This design was run with a modified .lib file in place of the original IHP SG13G2 PDK's. Gate delays, capacitances and power were changed (see the excerpt below), so these are not the results of the original IHP SG13G2. The PDK's .lef, .gds and wire RC files are unchanged.

--- src/rtl/ddr3_init_seq.sv ---
// ---------------------------------------------------------------------------
// ddr3_init_seq
// DDR3 initialisation sequencer. It waits out a power-up delay, pulses
// init_start, then waits for init_done from the controller init engine.
// Sticky init_ok / init_fail flags report the outcome. A restart in DONE or
// FAIL replays the whole sequence.
//
// Build option: define DDR3_INIT_TIMEOUT_EN to enable the WAIT_DONE watchdog,
// the BACKOFF retry path and the FAIL state. Without it, WAIT_DONE waits
// indefinitely, and init_fail and retry_cnt stay at 0.
//
// Every output is a flop loaded from the next-state decode, so each output is
// valid in the same cycle as the state it reflects.
// ---------------------------------------------------------------------------
module ddr3_init_seq #(
  parameter int DLY_CYCLES     = 60,
  parameter int DLY_W          = 8,
  parameter int TIMEOUT_CYCLES = 4096,
  parameter int TO_W           = 13,
  parameter int BACKOFF_CYCLES = 16,
  parameter int MAX_RETRY      = 3,
  parameter int RETRY_W        = 2
) (
  input  logic               clk,
  input  logic               rst_n,
  input  logic               init_done,
  input  logic               restart,
  output logic               init_start,
  output logic               init_ok,
  output logic               init_fail,
  output logic               busy,
  output logic [RETRY_W-1:0] retry_cnt,
  output logic [2:0]         state_o
);

  typedef enum logic [2:0] {
    ST_IDLE      = 3'd0,
    ST_PWR_DLY   = 3'd1,
    ST_START     = 3'd2,
    ST_WAIT_DONE = 3'd3,
    ST_BACKOFF   = 3'd4,
    ST_DONE      = 3'd5,
    ST_FAIL      = 3'd6
  } state_e;

  localparam logic [DLY_W-1:0]   DLY_LAST  = DLY_W'(DLY_CYCLES - 1);
  localparam logic [DLY_W-1:0]   DLY_ONE   = DLY_W'(1);
  localparam logic [RETRY_W-1:0] RETRY_ONE = RETRY_W'(1);

  state_e             state_q, state_d;
  logic [DLY_W-1:0]   dly_q, dly_d;
  logic [RETRY_W-1:0] retry_q, retry_d;

  logic init_start_q, init_ok_q, init_fail_q, busy_q;
  logic [2:0] state_o_q;

`ifdef DDR3_INIT_TIMEOUT_EN
  localparam logic [TO_W-1:0]    TO_LAST   = TO_W'(TIMEOUT_CYCLES - 1);
  localparam logic [TO_W-1:0]    TO_ONE    = TO_W'(1);
  localparam logic [DLY_W-1:0]   BO_LAST   = DLY_W'(BACKOFF_CYCLES - 1);
  localparam logic [RETRY_W-1:0] RETRY_MAX = RETRY_W'(MAX_RETRY);

  logic [TO_W-1:0] to_q, to_d;
`endif

  // Next-state and counter logic; all targets hold by default.
  always_comb begin
    state_d = state_q;
    dly_d   = dly_q;
    retry_d = retry_q;
`ifdef DDR3_INIT_TIMEOUT_EN
    to_d    = to_q;
`endif
    case (state_q)
      ST_IDLE: begin
        // The delay counter is cleared on entry to PWR_DLY.
        state_d = ST_PWR_DLY;
        dly_d   = '0;
        retry_d = '0;
      end
      ST_PWR_DLY: begin
        if (dly_q == DLY_LAST) begin
          state_d = ST_START;
        end else begin
          dly_d = dly_q + DLY_ONE;
        end
      end
      ST_START: begin
        state_d = ST_WAIT_DONE;
`ifdef DDR3_INIT_TIMEOUT_EN
        to_d    = '0;
`endif
      end
      ST_WAIT_DONE: begin
        // A done that arrives on the timeout cycle wins over the timeout.
        if (init_done) begin
          state_d = ST_DONE;
        end else begin
`ifdef DDR3_INIT_TIMEOUT_EN
          if (to_q == TO_LAST) begin
            if (retry_q < RETRY_MAX) begin
              retry_d = retry_q + RETRY_ONE;
              dly_d   = '0;
              state_d = ST_BACKOFF;
            end else begin
              state_d = ST_FAIL;
            end
          end else begin
            to_d = to_q + TO_ONE;
          end
`else
          state_d = ST_WAIT_DONE;
`endif
        end
      end
`ifdef DDR3_INIT_TIMEOUT_EN
      ST_BACKOFF: begin
        // The back-off shares the power-up delay counter.
        if (dly_q == BO_LAST) begin
          state_d = ST_START;
        end else begin
          dly_d = dly_q + DLY_ONE;
        end
      end
      ST_FAIL: begin
        if (restart) begin
          state_d = ST_IDLE;
          retry_d = '0;
        end else begin
          state_d = ST_FAIL;
        end
      end
`endif
      ST_DONE: begin
        if (restart) begin
          state_d = ST_IDLE;
          retry_d = '0;
        end else begin
          state_d = ST_DONE;
        end
      end
      default: begin
        state_d = ST_IDLE;
      end
    endcase
  end

  // State, counters and output flops decoded from the next state.
  always_ff @(posedge clk or negedge rst_n) begin
    if (!rst_n) begin
      state_q      <= ST_IDLE;
      dly_q        <= '0;
      retry_q      <= '0;
      init_start_q <= 1'b0;
      init_ok_q    <= 1'b0;
      init_fail_q  <= 1'b0;
      busy_q       <= 1'b0;
      state_o_q    <= 3'd0;
    end else begin
      state_q      <= state_d;
      dly_q        <= dly_d;
      retry_q      <= retry_d;
      init_start_q <= (state_d == ST_START);
      init_ok_q    <= (state_d == ST_DONE);
`ifdef DDR3_INIT_TIMEOUT_EN
      init_fail_q  <= (state_d == ST_FAIL);
`else
      init_fail_q  <= 1'b0;
`endif
      busy_q       <= (state_d == ST_PWR_DLY) || (state_d == ST_START) ||
                      (state_d == ST_WAIT_DONE) || (state_d == ST_BACKOFF);
      state_o_q    <= state_d;
    end
  end

`ifdef DDR3_INIT_TIMEOUT_EN
  // Watchdog counter for the WAIT_DONE phase.
  always_ff @(posedge clk or negedge rst_n) begin
    if (!rst_n) begin
      to_q <= '0;
    end else begin
      to_q <= to_d;
    end
  end
`endif

  assign init_start = init_start_q;
  assign init_ok    = init_ok_q;
  assign init_fail  = init_fail_q;
  assign busy       = busy_q;
  assign retry_cnt  = retry_q;
  assign state_o    = state_o_q;

endmodule

--- config.mk ---
export PLATFORM = ihp-sg13g2
export DESIGN_NAME = ddr3_init_seq
export DESIGN_NICKNAME = d
export VERILOG_FILES = /design/src/rtl/ddr3_init_seq.sv
export SDC_FILE = /design/constraint.sdc
export NUM_CORES = 1
export LEC_CHECK = 0
export BUFFER_PORTS_ARGS = -buffer_cell sg13g2_buf_2
export CORE_AREA = 18 18 81 84
export CTS_BUF_LIST = sg13g2_buf_8 sg13g2_buf_16
export DETAILED_ROUTE_END_ITERATION = 10
export DIE_AREA = 0 0 99 102
export LIB_FILES = /design/modified/sg13g2_stdcell_typ_1p20V_25C.lib
export PLACE_DENSITY = 0.5
export SYNTH_ARGS = -nofsm -noshare
export SYNTH_HDL_FRONTEND = slang
export SYNTH_SLANG_ARGS = --single-unit
--- constraint.sdc ---
create_clock -name clk -period 2.6 [get_ports clk]
set_input_delay 0.39 -clock clk [delete_from_list [all_inputs] [get_ports clk]]
set_output_delay 0.39 -clock clk [all_outputs]
set_load 0.01 [all_outputs]
--- ihp-sg13g2_excerpts/config.mk ---
# Some lines of ihp-sg13g2/config.mk
# A value set with ?= is a default, which the design's own settings replace.
export DONT_USE_CELLS += \
sg13g2_lgcp_1 \
sg13g2_sighold \
sg13g2_slgcp_1 \
sg13g2_dfrbp_2
export MIN_ROUTING_LAYER    ?= Metal2
export MAX_ROUTING_LAYER    ?= Metal5
--- ihp-sg13g2_excerpts/tech.lef ---
# Some lines of ihp-sg13g2/lef/sg13g2_tech.lef
LAYER Metal1
  TYPE ROUTING ;
  DIRECTION HORIZONTAL ;
  PITCH 0.42 ;
  WIDTH 0.16 ;
END Metal1
LAYER Metal2
  TYPE ROUTING ;
  DIRECTION VERTICAL ;
  PITCH 0.48 ;
  WIDTH 0.20 ;
END Metal2
LAYER Metal3
  TYPE ROUTING ;
  DIRECTION HORIZONTAL ;
  PITCH 0.42 ;
  WIDTH 0.20 ;
END Metal3
LAYER Metal4
  TYPE ROUTING ;
  DIRECTION VERTICAL ;
  PITCH 0.48 ;
  WIDTH 0.20 ;
END Metal4
LAYER Metal5
  TYPE ROUTING ;
  DIRECTION HORIZONTAL ;
  PITCH 0.42 ;
  WIDTH 0.20 ;
END Metal5
# Some lines of ihp-sg13g2/lef/sg13g2_stdcell.lef
SITE CoreSite
  CLASS CORE ;
  SIZE 0.48 BY 3.78 ;
END CoreSite
--- ihp-sg13g2_excerpts/setRC.tcl ---
# Some lines of ihp-sg13g2/setRC.tcl
# Resistance in kohm and capacitance in pF, per um of wire. Final timing uses extracted values instead.
set_layer_rc -layer Metal2 -resistance 2.53519E-03 -capacitance 1.69121E-04
set_layer_rc -layer Metal3 -resistance 1.54329E-03 -capacitance 1.82832E-04
set_layer_rc -layer Metal4 -resistance 6.31424E-04 -capacitance 1.66454E-04
set_layer_rc -layer Metal5 -resistance 6.84051E-04 -capacitance 8.57431E-05
set_wire_rc -signal -resistance 2.07259E-03 -capacitance 1.73072E-04
set_wire_rc -clock -resistance 2.48603E-03 -capacitance 1.44812E-04
--- ihp-sg13g2_excerpts/modified/cells.lib ---
/* Modified .lib (not the original IHP SG13G2 values) */
/* An excerpt, not the whole library; the values are the modified ones that the flow read. Cells:
   for some kinds of gate, the type with the most instances after synthesis of run 1. It also covers
   part of the worst setup path after layout of run 1. Delay tables are given for some arcs of that
   path, cut to the rows and columns near its slews and loads. Of an arc's conditions, only those
   that set its delay on the path are kept. The other tables are samples, cut to their first index
   points. Everything else is left out. */
/* /design/modified/sg13g2_stdcell_typ_1p20V_25C.lib (modified) */
library (sg13g2_stdcell_typ_1p20V_25C) {
  delay_model : table_lookup;
  capacitive_load_unit (1,pf);
  leakage_power_unit : "1pW";
  time_unit : "1ns";
  voltage_unit : "1V";
  input_threshold_pct_fall : 50;
  input_threshold_pct_rise : 50;
  nom_voltage : 1.2;
  output_threshold_pct_fall : 50;
  output_threshold_pct_rise : 50;
  slew_lower_threshold_pct_fall : 20;
  slew_lower_threshold_pct_rise : 20;
  slew_upper_threshold_pct_fall : 80;
  slew_upper_threshold_pct_rise : 80;
  power_lut_template (POWER_7x7ds1) {
    variable_1 : input_transition_time;
    variable_2 : total_output_net_capacitance;
  }
  lu_table_template (TIMING_DELAY_7x7ds1) {
    variable_1 : input_net_transition;
    variable_2 : total_output_net_capacitance;
  }
  power_lut_template (passive_POWER_7x1ds1) {
    variable_1 : input_transition_time;
  }
  cell (sg13g2_a21o_1) {
    area : 12.7008;
    cell_leakage_power : 451.144;
    pin (X) {
      direction : "output";
      function : "((A1*A2)+B1)";
      timing () {
        related_pin : "A2";
        timing_sense : positive_unate;
        timing_type : combinational;
        when : "!B1";
        cell_fall (TIMING_DELAY_7x7ds1) {
          index_1 ("0.0966, 0.174, 0.3294");
          index_2 ("0.001, 0.0234");
          values ( \
            "0.115988, 0.173309", \
            "0.135127, 0.193659", \
            "0.163689, 0.224902" \
          );
        }
      }
      internal_power () {
        related_pin : "B1";
        rise_power (POWER_7x7ds1) {
          index_1 ("0.0186, 0.0966");
          index_2 ("0.001, 0.0234");
          values ( \
            "0.00386896, 0.00412656", \
            "0.00364856, 0.00386719" \
          );
        }
      }
    }
    pin (A1) {
      direction : "input";
      capacitance : 0.00222842;
    }
    pin (A2) {
      direction : "input";
      capacitance : 0.00230202;
    }
    pin (B1) {
      direction : "input";
      capacitance : 0.00215794;
    }
  }
  cell (sg13g2_and2_1) {
    area : 9.072;
    cell_leakage_power : 291.733;
    pin (X) {
      direction : "output";
      function : "(A*B)";
      timing () {
        related_pin : "A";
        timing_sense : positive_unate;
        timing_type : combinational;
        cell_rise (TIMING_DELAY_7x7ds1) {
          index_1 ("0.0186, 0.0966, 0.174");
          index_2 ("0.001, 0.0234");
          values ( \
            "0.0583418, 0.118872", \
            "0.0866687, 0.148056", \
            "0.105258, 0.167372" \
          );
        }
      }
    }
    pin (A) {
      direction : "input";
      capacitance : 0.00213575;
    }
    pin (B) {
      direction : "input";
      capacitance : 0.00213034;
    }
  }
  cell (sg13g2_buf_1) {
    area : 7.2576;
    cell_leakage_power : 201.88;
    pin (X) {
      direction : "output";
      function : "A";
      timing () {
        related_pin : "A";
        timing_sense : positive_unate;
        timing_type : combinational;
        cell_rise (TIMING_DELAY_7x7ds1) {
          index_1 ("0.0186, 0.0966");
          index_2 ("0.001, 0.0234, 0.039");
          values ( \
            "0.057156, 0.132612, 0.182725", \
            "0.0954204, 0.171612, 0.221806" \
          );
        }
      }
    }
    pin (A) {
      direction : "input";
      capacitance : 0.00194652;
    }
  }
  cell (sg13g2_dfrbpq_1) {
    area : 48.9888;
    cell_leakage_power : 796.405;
    pin (Q) {
      direction : "output";
      function : "IQ";
      timing () {
        related_pin : "CLK";
        timing_sense : non_unate;
        timing_type : rising_edge;
        cell_rise (TIMING_DELAY_7x7ds1) {
          index_1 ("0.0186, 0.0966");
          index_2 ("0.001, 0.0234, 0.039");
          values ( \
            "0.198516, 0.281376, 0.336387", \
            "0.246231, 0.329822, 0.38498" \
          );
        }
      }
    }
    pin (CLK) {
      direction : "input";
      capacitance : 0.00238192;
      internal_power () {
        rise_power (passive_POWER_7x1ds1) {
          index_1 ("0.0186, 0.0966, 0.174");
          values ( \
            "0.00740136, 0.00714254, 0.00716022" \
          );
        }
      }
    }
    pin (D) {
      direction : "input";
      capacitance : 0.00122087;
    }
    pin (RESET_B) {
      direction : "input";
      capacitance : 0.00437453;
    }
    ff (IQ,IQN) {
      clear : "RESET_B'";
      clocked_on : "CLK";
      next_state : "D";
    }
  }
  cell (sg13g2_inv_1) {
    area : 5.4432;
    cell_leakage_power : 110.886;
    pin (Y) {
      direction : "output";
      function : "!(A)";
      timing () {
        related_pin : "A";
        timing_sense : negative_unate;
        timing_type : combinational;
        cell_rise (TIMING_DELAY_7x7ds1) {
          index_1 ("0.0186, 0.0966, 0.174");
          index_2 ("0.001, 0.0234, 0.039");
          values ( \
            "0.0263228, 0.108668, 0.164015", \
            "0.0509868, 0.163045, 0.220598", \
            "0.0633079, 0.206118, 0.270383" \
          );
        }
      }
    }
    pin (A) {
      direction : "input";
      capacitance : 0.00306817;
    }
  }
  cell (sg13g2_nand2_1) {
    area : 7.2576;
    cell_leakage_power : 121.868;
    pin (Y) {
      direction : "output";
      function : "!(A*B)";
    }
    pin (A) {
      direction : "input";
      capacitance : 0.00268391;
    }
    pin (B) {
      direction : "input";
      capacitance : 0.00276965;
    }
  }
  cell (sg13g2_nand3_1) {
    area : 9.072;
    pin (Y) {
      direction : "output";
      function : "!(A*B*C)";
      timing () {
        related_pin : "B";
        timing_sense : negative_unate;
        timing_type : combinational;
        cell_fall (TIMING_DELAY_7x7ds1) {
          index_1 ("0.0966, 0.174");
          index_2 ("0.001, 0.0234");
          values ( \
            "0.119744, 0.336828", \
            "0.14562, 0.384463" \
          );
        }
      }
    }
    pin (A) {
      direction : "input";
      capacitance : 0.00267819;
    }
    pin (B) {
      direction : "input";
      capacitance : 0.00279883;
    }
    pin (C) {
      direction : "input";
      capacitance : 0.00277063;
    }
  }
  cell (sg13g2_nor3_1) {
    area : 9.072;
    cell_leakage_power : 205.382;
    pin (Y) {
      direction : "output";
      function : "!(A+B+C)";
      internal_power () {
        related_pin : "C";
        rise_power (POWER_7x7ds1) {
          index_1 ("0.0186, 0.0966");
          index_2 ("0.001, 0.0234, 0.039");
          values ( \
            "0.00340514, 0.0037797, 0.00377233", \
            "0.00325039, 0.00353378, 0.00355107" \
          );
        }
      }
    }
    pin (A) {
      direction : "input";
      capacitance : 0.00261955;
    }
    pin (B) {
      direction : "input";
      capacitance : 0.00262937;
    }
    pin (C) {
      direction : "input";
      capacitance : 0.00252192;
    }
  }
  cell (sg13g2_nor4_2) {
    area : 21.7728;
    pin (Y) {
      direction : "output";
      function : "!(A+B+C+D)";
      timing () {
        related_pin : "D";
        timing_sense : negative_unate;
        timing_type : combinational;
        cell_rise (TIMING_DELAY_7x7ds1) {
          index_1 ("0.0966, 0.174");
          index_2 ("0.001, 0.0468");
          values ( \
            "0.10471, 0.442293", \
            "0.126336, 0.475332" \
          );
        }
      }
    }
    pin (A) {
      direction : "input";
      capacitance : 0.00501023;
    }
    pin (B) {
      direction : "input";
      capacitance : 0.00497393;
    }
    pin (C) {
      direction : "input";
      capacitance : 0.00493469;
    }
    pin (D) {
      direction : "input";
      capacitance : 0.00481455;
    }
  }
  cell (sg13g2_o21ai_1) {
    area : 9.072;
    cell_leakage_power : 276.075;
    pin (Y) {
      direction : "output";
      function : "!((A1+A2)*B1)";
      timing () {
        related_pin : "A1";
        timing_sense : negative_unate;
        timing_type : combinational;
        cell_rise (TIMING_DELAY_7x7ds1) {
          index_1 ("0.0186, 0.0966, 0.174");
          index_2 ("0.001, 0.0234, 0.039");
          values ( \
            "0.0915729, 0.306369, 0.453448", \
            "0.130627, 0.350764, 0.498231", \
            "0.156021, 0.388758, 0.536765" \
          );
        }
      }
    }
    pin (A1) {
      direction : "input";
      capacitance : 0.00360756;
    }
    pin (A2) {
      direction : "input";
      capacitance : 0.00357444;
    }
    pin (B1) {
      direction : "input";
      capacitance : 0.0034343;
    }
  }
  cell (sg13g2_or2_2) {
    area : 10.8864;
    cell_leakage_power : 363.137;
    pin (X) {
      direction : "output";
      function : "(A+B)";
      timing () {
        related_pin : "A";
        timing_sense : positive_unate;
        timing_type : combinational;
        cell_rise (TIMING_DELAY_7x7ds1) {
          index_1 ("0.0186, 0.0966, 0.174");
          index_2 ("0.001, 0.0468");
          values ( \
            "0.0665774, 0.138187", \
            "0.108122, 0.1805", \
            "0.136502, 0.211023" \
          );
        }
      }
    }
    pin (A) {
      direction : "input";
      capacitance : 0.00216136;
    }
    pin (B) {
      direction : "input";
      capacitance : 0.00200959;
    }
  }
  cell (sg13g2_tielo) {
    area : 7.2576;
    cell_leakage_power : 140.571;
    pin (L_LO) {
      direction : "output";
      function : "0";
    }
  }
}
(results with the modified .lib)
# Cells and area after synthesis of run 1, for the excerpt's cell types
synth_cell_usage:
  columns: ["lib_cell", "count", "total_area_um2"]
  rows:
  - ["dfrbpq_1", 13, 636.9]
  - ["a21o_1", 12, 152.4]
  - ["nor3_1", 5, 45.4]
  - ["buf_1", 5, 36.3]
  - ["nand2_1", 5, 36.3]
  - ["o21ai_1", 4, 36.3]
  - ["inv_1", 4, 21.8]
  - ["nand3_1", 3, 27.2]
  - ["and2_1", 2, 18.1]
  - ["nor4_2", 1, 21.8]
  - ["or2_2", 1, 10.9]
  - ["tielo", 1, 7.3]
  - ["other types (8)", 16, 154.1]
  - ["all cells", 72, 1204.7]

# Cell delays on the worst setup path of the routed design of run 1
# Loads are pin plus wire capacitance. Wire resistance can move a delay away from a plain table lookup.
layout_path_start:
  path_kind: "register -> register"
  launch_clk_at_ns: 0.1459
layout_path_arcs:
  columns: ["lib_cell", "pins", "edges", "input_wire_delay_ns", "input_transition_ns", "load_cap_pF", "cell_delay_ns", "t_out_ns"]
  rows:
  - ["dfrbpq_1", "CLK -> Q", "rise -> rise", 0.0000, 0.0332, 0.0212, 0.2820, 0.4279]
  - ["nand3_1", "B -> Y", "rise -> fall", 0.0002, 0.1183, 0.0082, 0.1989, 0.6271]
  - ["nor4_2", "D -> Y", "fall -> rise", 0.0001, 0.1466, 0.0204, 0.2648, 0.8919]
  - ["nand4_1", "C -> Y", "rise -> fall", 0.0002, 0.2790, 0.0081, 0.3102, 1.2023]
  - ["a21o_1", "A2 -> X", "fall -> fall", 0.0000, 0.2211, 0.0029, 0.1489, 1.3512]
layout_path_end:
  t_arrival_ns: 1.3513
  t_required_ns: 2.6012
  slack_ns: 1.2500

(results with the modified .lib)
==> results of run 1 <==
==> state kept, by name, summed over array words and instances, names as in the netlist <==
register	flops
dly_q	8
state_o	3
busy	1
init_start	1
==> layer usage <==
metal | routed length, um | track usage
Metal5 | 0 | 0
Metal4 | 36 | 0
Metal3 | 852 | 0.0457
Metal2 | 1060 | 0.0729
==> worst max path at each step <==
| stage | endpoint | cells after the start | slack (ps) | start |
|---|---|---|---|---|
| detailed placement | state_o[0]$_DFF_PN0_ | 4 | 1260 | dly_q[4]$_DFFE_PN0P_ |
| global route | state_o[0]$_DFF_PN0_ | 4 | 1080 | dly_q[4]$_DFFE_PN0P_ |
| global placement | state_o[0]$_DFF_PN0_ | 4 | 1260 | dly_q[4]$_DFFE_PN0P_ |
| finish | state_o[0]$_DFF_PN0_ | 4 | 1250 | dly_q[4]$_DFFE_PN0P_ |
| CTS | state_o[0]$_DFF_PN0_ | 4 | 1240 | dly_q[4]$_DFFE_PN0P_ |
| floorplan | state_o[0]$_DFF_PN0_ | 4 | 1430 | dly_q[4]$_DFFE_PN0P_ |
==> where the power goes <==
| group | switching (mW) | internal, mW |
|---|---|---|
| Combinational | 0.0470 | 0.0389 |
| Sequential | 0.0410 | 0.235 |
| Clock | 0.0449 | 0.0586 |
| Total | 0.133 | 0.333 |
==> cells by family after synthesis <==
group / Yosys count / synth area share
simple gates: 28 / 0.220
buf+inv: 9 / 0.0482
flops: 13 / 0.529
other cells: 1 / 0.00602
compound gates: 21 / 0.197
==> cell usage in the layout (no fill, tap or decap) <==
cell / Yosys / routed
a21oi_1: 3 / 3
buf_1: 5 / 2
dfrbpq_1: 13 / 13
a21o_1: 12 / 12
nor2b_1: 3 / 3
nor3_1: 5 / 5
tielo: 1 / 3
inv_1: 4 / 5
nand2_1: 5 / 5
buf_2: 0 / 9
nand4_1: 2 / 2
nor2_1: 3 / 3
or2_2: 1 / 1
nor4_1: 1 / 1
and2_1: 2 / 2
buf_8: 0 / 3
nand2b_1: 1 / 1
and4_1: 1 / 1
o21ai_1: 4 / 4
nand3_1: 3 / 3
nor4_2: 1 / 1
a22oi_1: 2 / 2
==> area by class of cell <==
cell class	count	area [um^2]	share of cell area
Clock buffer	3	70.8	0.0522
Clock inverter	1	5.44	0.00402
Inverter	4	21.8	0.0161
Multi-Input combinational cell	49	503	0.371
Sequential cell	13	637	0.470
Tie cell	3	21.8	0.0161
Timing Repair Buffer	11	96.2	0.0710
==> run metrics, run 1 <==
status finished, final reports clean; Crit Reg-Reg Endpoint state_o[0]$_DFF_PN0_; HP Start state_o[2]$_DFF_PN0_; most common cell in the netlist dfrbpq_1; Leakage Power 407 nW; Mapped Area around 1200 um^2; Yosys top cell area share 0.529; Port-buffer cells 9; nets@finish 89; Gate Count Post-Synth 72; CTS tree done; critical path cell sequence nand3_1 > nor4_2 > nand4_1 > a21o_1; Final Wtd Congestion 0.470; synth top area cells dfrbpq_1 53%, a21o_1 13%, nor3_1 3.8%, buf_1 3.0%, nand2_1 3.0%; synth warn 1; maximum operating frequency between 700 and 800 MHz; root buffer selected by CTS buf_8; FF-to-FF path depth 4; setup_tns 0 ps; CP top delay family simple AND/OR/NAND/NOR gates; I/O Pins 13; starting density of the core 0.300; largest net degree at the start of global routing 9; Hold EP busy$_DFF_PN0_; Area growth syn-to-layout 12.5%; Final Skew 2.29 ps; Tcrit/Tclk final 0.519; max-cap violations 0; Tapcells 0; post-CTS resize count 0; Post-synth top cells 13 x dfrbpq_1, 12 x a21o_1, 5 x buf_1, 5 x nand2_1, 5 x nor3_1; Slowest-stage cell, CP nand4_1; ANT cells 0; filler cell count 269; Final Worst Setup Slack between 1000 and 1500 ps; worst r2r src dly_q[4]$_DFFE_PN0P_; Final Hold Fails 0; via/cell ratio a little over 6; final core utilization 0.338; Post-CTS Setup Inserts 0; Global Route Usage Sum 0.0290; Die H a little over 100 um; pins over their fanout limit 0; total congestion overflow 0; CP max stage delay ~310 ps; CP Max Fanout 5; antenna violations before repair 0; CP Class register to register; number of global-route vias before repair 531; CTS buffer count 3; Max IR drop VDD approximately 1.5 mV; die area 10100 um^2; Vias a little over 500; Hold Path Class register to register; Area after DPL ~1300 um^2; Cell Count, Final, Fillers Out 84; Worst Path Arrival 1350 ps; CTS H-Tree Depth 1; worst skew pair latency 150 ps; Placed Instances 80; WL final 1950 um; clock sinks 13; clk slew on worst S/H paths 30 ps; Most used DFF post-synth dfrbpq_1; WHS Path Cells 1; Power Density 344 nW/um^2; Total Power 466 uW; # DRC 0; Post-DP HPWL 1460 um; Rows 17; Seq/Total Area, Yosys 0.529; Buf+Inv Stages, Crit Path 0; unrepaired setup endpoints after global routing false; hold buffers post-CTS 0; post-route ant nets 0; crit end category register; Final setup viols 0; share of cells above drive strength 1 0.167; drt wl/cell 23.2 um; first-pass GRT wire length between 3000 and 4000 um; Final Critical Period roughly 1400 ps; Yosys reg bits 13; worst-margin pin slew 279 ps; R2R Setup Slk 1250 ps; Slew headroom 0.889; final hold slack 369 ps; clk buf depth 2; Pre-Repair DR Iteration Count 2; CP Launch Type register; DIE WIDTH roughly 100 um; Yosys top cell by area dfrbpq_1; design area about 1400 um^2; Pins Over Slew Limit 0; Initial DRC Count 30; Core Area ~4000 um^2; setup slack at placement 1260 ps; Syn Area/Cell 16.7 um^2; WP data required approximately 2600 ps; Cell variety after synth 20
No activity file was read; power rests on OpenSTA's default activity.
==> run 2, diff against run 1 <==
PLACE_DENSITY = 0.52   (was 0.5)
clock period = 1.1 ns   (was 2.6 ns; I/O delays follow)
(results with the modified .lib)
==> run 2 against run 1 <==
  * First-iteration DRC count grew 120%
  * Clock skew shrank 1.4 ps
  * Clock-buffer cell count is the same
  * Via count grew 11%
  * Largest power group unchanged
  * Largest cell class unchanged
==> run metrics, run 2 (synthesized netlist as in run 1, its figures left out) <==
Global Route Usage Sum 0.0326; Final Hold Fails 0; clk slew on worst S/H paths 30 ps; starting density of the core 0.300; Critical path origin dly_q[5]$_DFFE_PN0P_; Pins Over Slew Limit 0; CTS H-Tree Depth 1; number of flip-flops in the largest register 8; via/cell ratio approximately 5.8; nets@finish 104; Rows 17; Leakage Power 388 nW; clk buf depth 2; first-pass GRT wire length 3560 um; # DRC 0; unrepaired setup endpoints after global routing true; Crit Reg-Reg Endpoint dly_q[1]$_DFFE_PN0P_; max-cap violations 0; worst-margin pin slew 220 ps; Vias 574; post-route ant nets 0; Port-buffer cells 9; total congestion overflow 0; CP Class register to register; number of global-route vias before repair 622; Hold Path Class input pin to register; share of cells above drive strength 1 0.303; Worst Path Arrival about 1100 ps; commonest non-fill, non-tap cell in the layout buf_2; Biggest register dly_q; Tapcells 0; pins over their fanout limit 0; Tcrit/Tclk final 0.992; die area about 10000 um^2; status finished, final reports clean; Slowest-stage cell, CP dfrbpq_1; Post-DP HPWL 1640 um; WP data required 1080 ps; CTS tree done; final core utilization 0.380; CTS buffer count 3; Total Power 1.20 mW; Area after DPL 1390 um^2; WL final ~2300 um; worst r2r src dly_q[5]$_DFFE_PN0P_; critical path endpoint dly_q[1]$_DFFE_PN0P_; ANT cells 0; most frequent cells in the layout 15 x buf_2, 12 x a21o_1, 12 x dfrbpq_1; maximum operating frequency between 900 and 1000 MHz; clock sinks 13; Final Critical Period 1090 ps; R2R Setup Slk 9 ps; Core Area 4010 um^2; crit end category register; Die H 102 um; Final Skew 0.917 ps; CP max stage delay 230 ps; I/O Pins 13; Max IR drop VDD about 4.4 mV; Area growth syn-to-layout 26.5%; Slew headroom 0.912; antenna violations before repair 0; root buffer selected by CTS buf_8; worst skew pair latency ~150 ps; Initial DRC Count 66; CP Max Fanout 4; critical path cell sequence nand3_1 > nor4_2 > buf_2 > o21ai_1 > a22oi_1; filler cell count between 200 and 300; Power Density 787 nW/um^2; design area 1520 um^2; largest net degree at the start of global routing 9; FF-to-FF path depth 5; Final Wtd Congestion 0.454; Pre-Repair DR Iteration Count 4; CP Launch Type register; drt wl/cell 22.9 um; Final setup viols 0; final hold slack 253 ps; DIE WIDTH slightly below 100 um
[run 2: cell count changes in the layout (fill, tap and decap cells not counted), sizes merged]
cell,delta
buf,+15
[run 2: worst min-delay path by stage]
stage | from | to | cells after the start
after global routing | init_done | state_o[1]$_DFF_PN0_ | 3
after global placement | dly_q[7]$_DFFE_PN0P_ | dly_q[7]$_DFFE_PN0P_ | 1
final | init_done | state_o[1]$_DFF_PN0_ | 3
after floorplan | rst_n | busy$_DFF_PN0_ | 0
after CTS | init_done | state_o[1]$_DFF_PN0_ | 3
after detailed placement | dly_q[7]$_DFFE_PN0P_ | dly_q[7]$_DFFE_PN0P_ | 1
[run 2: final cells by class]
cell class                      count  area (um^2)  area share
Clock buffer                        3         70.8      0.0464
Inverter                            4         23.6      0.0155
Multi-Input combinational cell     49          548       0.360
Clock inverter                      1         5.44     0.00357
Tie cell                            3         21.8      0.0143
Timing Repair Buffer               26          216       0.142
Sequential cell                    13          639       0.419
[run 2: routing by layer]
metal	wire length, um	GRT usage
Metal5	0	0
Metal4	16	0
Metal3	912	0.0498
Metal2	1340	0.0842
[run 2: where the power goes]
part | switching [mW] | internal [mW] | total (mW)
combinational | 0.198 | 0.135 | 0.333
clock | 0.106 | 0.138 | 0.245
sequential | 0.0634 | 0.557 | 0.621
[run 2: timing repair]
action / 4_1_cts / 5_1_grt
pin swaps: 3 / 10
setup buffers: 1 / 0
hold buffers: 0 / 0
setup endpoints to repair: 4 / 9
resized for setup: 1 / 11
[run 2: metrics by stage]
step | TNS (ps) | instances | setup slack [ps]
2_1_floorplan | -39.8 | 74 | -39.8
3_3_place_gp | 0 | 94 | 6.28
3_5_place_dp | -25.4 | 94 | -15.4
4_1_cts | -4.98 | 99 | -4.98
5_1_grt | -539 | 99 | -105
6_report | 0 | 99 | 8.81
[run 2: worst max-delay path, delay by kind of cell, from the launching register on]
| family | cells | cell delay (ps) |
|---|---|---|
| AND/OR/NAND/NOR | 2 | 350 |
| flip-flops | 1 | 230 |
| buffers and inverters | 1 | 180 |
| AO/OA/AOI/OAI | 2 | 160 |
==> run 3, diff against run 2 <==
BUFFER_PORTS_ARGS = unset   (was -buffer_cell sg13g2_buf_2)
DONT_BUFFER_PORTS = 1   (was unset)
PLACE_DENSITY = 0.47   (was 0.52)
(results with the modified .lib)
==> run 3 against run 2 <==
  * The run now ends with setup timing unresolved
  * Routed wire length down 4.0%
  * Setup slack worse by 59 ps
  * Critical path depth unchanged
  * Sequential power up 2%
  * Sequential share of layout area up 1.7 points
  * Core utilization down 1.3 points
  * Die area unchanged
  * Cell area down 3.5%
  * Power down 1.3%
  * Clock-buffer cell count unchanged
==> run metrics, run 3 (synthesized netlist as in run 1, its figures left out) <==
status complete, but fails checks; failing checks setup timing; CP top delay family simple AND/OR/NAND/NOR gates; Cell Count, Final, Fillers Out 91; CTS tree done; total congestion overflow 0; Power Density 804 nW/um^2; Final Critical Period roughly 1200 ps; Core Area between 4000 and 5000 um^2; share of cells above drive strength 1 0.242; antenna violations before repair 0; internal power 830 uW; Post-DP HPWL 1660 um; CTS buffer count 3; Biggest register dly_q; starting density of the core 0.300; filler cell count 260; setup slack at placement -37.3 ps; Max IR drop VDD approximately 2.6 mV; R2R Setup Slk -50 ps; Leakage Power roughly 400 nW; FF-to-FF path depth 5; clk slew on worst S/H paths ~30 ps; crit end category register; Final Skew 0.937 ps; Slowest-stage cell, CP dfrbpq_2; WL final 2180 um; largest net degree at the start of global routing 14; root buffer selected by CTS buf_8; max-cap violations 0; Clock Power Share 0.209; via/cell ratio ~6.4; CP Class register to register; number of global-route vias before repair 547; Tcrit/Tclk final 1.05; WP data required 1100 ps; critical path cell sequence nand3_1 > nor4_2 > nand4_1 > buf_2 > a21o_1; Pins Over Slew Limit 0; most frequent cells in the layout 12 x a21o_1, 12 x buf_1, 10 x dfrbpq_1; worst r2r src dly_q[4]$_DFFE_PN0P_; worst skew pair latency about 150 ps; Pre-Repair DR Iteration Count 4; sw frac 0.298; Total Power between 1 and 1.5 mW; Area after DPL 1310 um^2; Buf+Inv Stages, Crit Path 1; post-route ant nets 0; final core utilization 0.367; Vias 579; Final Wtd Congestion 0.468; first-pass GRT wire length between 3000 and 4000 um; clock sinks 13; Port-buffer cells 0; Tapcells 0; Slew headroom 0.922; Die H a little over 100 um; Logic pwr share 0.253; sequential share of power 0.538; maximum operating frequency 869 MHz; Final Hold Fails 0; drt wl/cell 23.9 um; Crit Reg-Reg Endpoint state_o[0]$_DFF_PN0_; NetSw 352 uW; # DRC 0; CP Launch Type register; Area growth syn-to-layout 22.1%; DIE WIDTH between 90 and 100 um; Final Worst Setup Slack -50.3 ps; nets@finish 96; setup_tns -100 ps; CTS H-Tree Depth 1; CP max stage delay ~240 ps; pins over their fanout limit 0; unrepaired setup endpoints after global routing true; Initial DRC Count 12; design area 1470 um^2; clk buf depth 2; Rows 17; number of flip-flops in the largest register 8; CP Max Fanout 2; worst-margin pin slew 196 ps; I/O Pins 13; critical path depth 5; Hold Path Class input pin to async pin; ANT cells 0; Worst Path Arrival approximately 1200 ps; Global Route Usage Sum 0.0319; die area between 10000 and 15000 um^2; Final setup viols 3; Placed Instances 86; final hold slack 138 ps
==> run 3: final cells by class <==
cell class / count / area, um^2 / share of cell area
sequential: 13 / 642 / 0.436
clock buffer: 3 / 70.8 / 0.0481
multi-input combinational: 49 / 543 / 0.369
clock inverter: 1 / 5.44 / 0.00370
tie: 3 / 21.8 / 0.0148
inverter: 4 / 27.2 / 0.0185
timing repair buffer: 18 / 161 / 0.110
==> run 3: per-layer routing <==
| layer | wire, um | vias to the layer above | GRT usage | part of all wire |
|---|---|---|---|---|
| Metal1 | - | 297 | - | - |
| Metal3 | 862 | 8 | 0.0457 | 0.40 |
| Metal2 | 1270 | 274 | 0.0860 | 0.58 |
| Metal4 | 42 | 0 | 0 | 0.019 |
| Metal5 | 0 | - | 0 | 0 |
==> run 3: worst max-delay path by stage <==
stage / slack (ps) / start / endpoint
final: -50 / dly_q[4]$_DFFE_PN0P_ / state_o[0]$_DFF_PN0_
after global routing: -130 / dly_q[4]$_DFFE_PN0P_ / state_o[0]$_DFF_PN0_
after CTS: -40 / dly_q[5]$_DFFE_PN0P_ / state_o[0]$_DFF_PN0_
after detailed placement: -40 / dly_q[5]$_DFFE_PN0P_ / state_o[0]$_DFF_PN0_
after global placement: 20 / dly_q[5]$_DFFE_PN0P_ / init_start$_DFF_PN0_
after floorplan: -40 / dly_q[5]$_DFFE_PN0P_ / state_o[0]$_DFF_PN0_
==> run 3: power by group through the flow <==
stage / logic [mW] / registers, mW / clock network, mW
global route: 0.346 / 0.651 / 0.272
detailed placement: 0.261 / 0.635 / 0
CTS: 0.267 / 0.628 / 0.251
finish: 0.300 / 0.636 / 0.247
global placement: 0.268 / 0.635 / 0
floorplan: 0.156 / 0.632 / 0
==> run 3: timing repair <==
item,CTS,global route
setup buffers,0,2
endpoints found under the hold margin,0,0
pin swaps,0,11
gates cloned,0,0
setup endpoints to repair,4,10
resized for setup,0,17
hold buffers,0,0
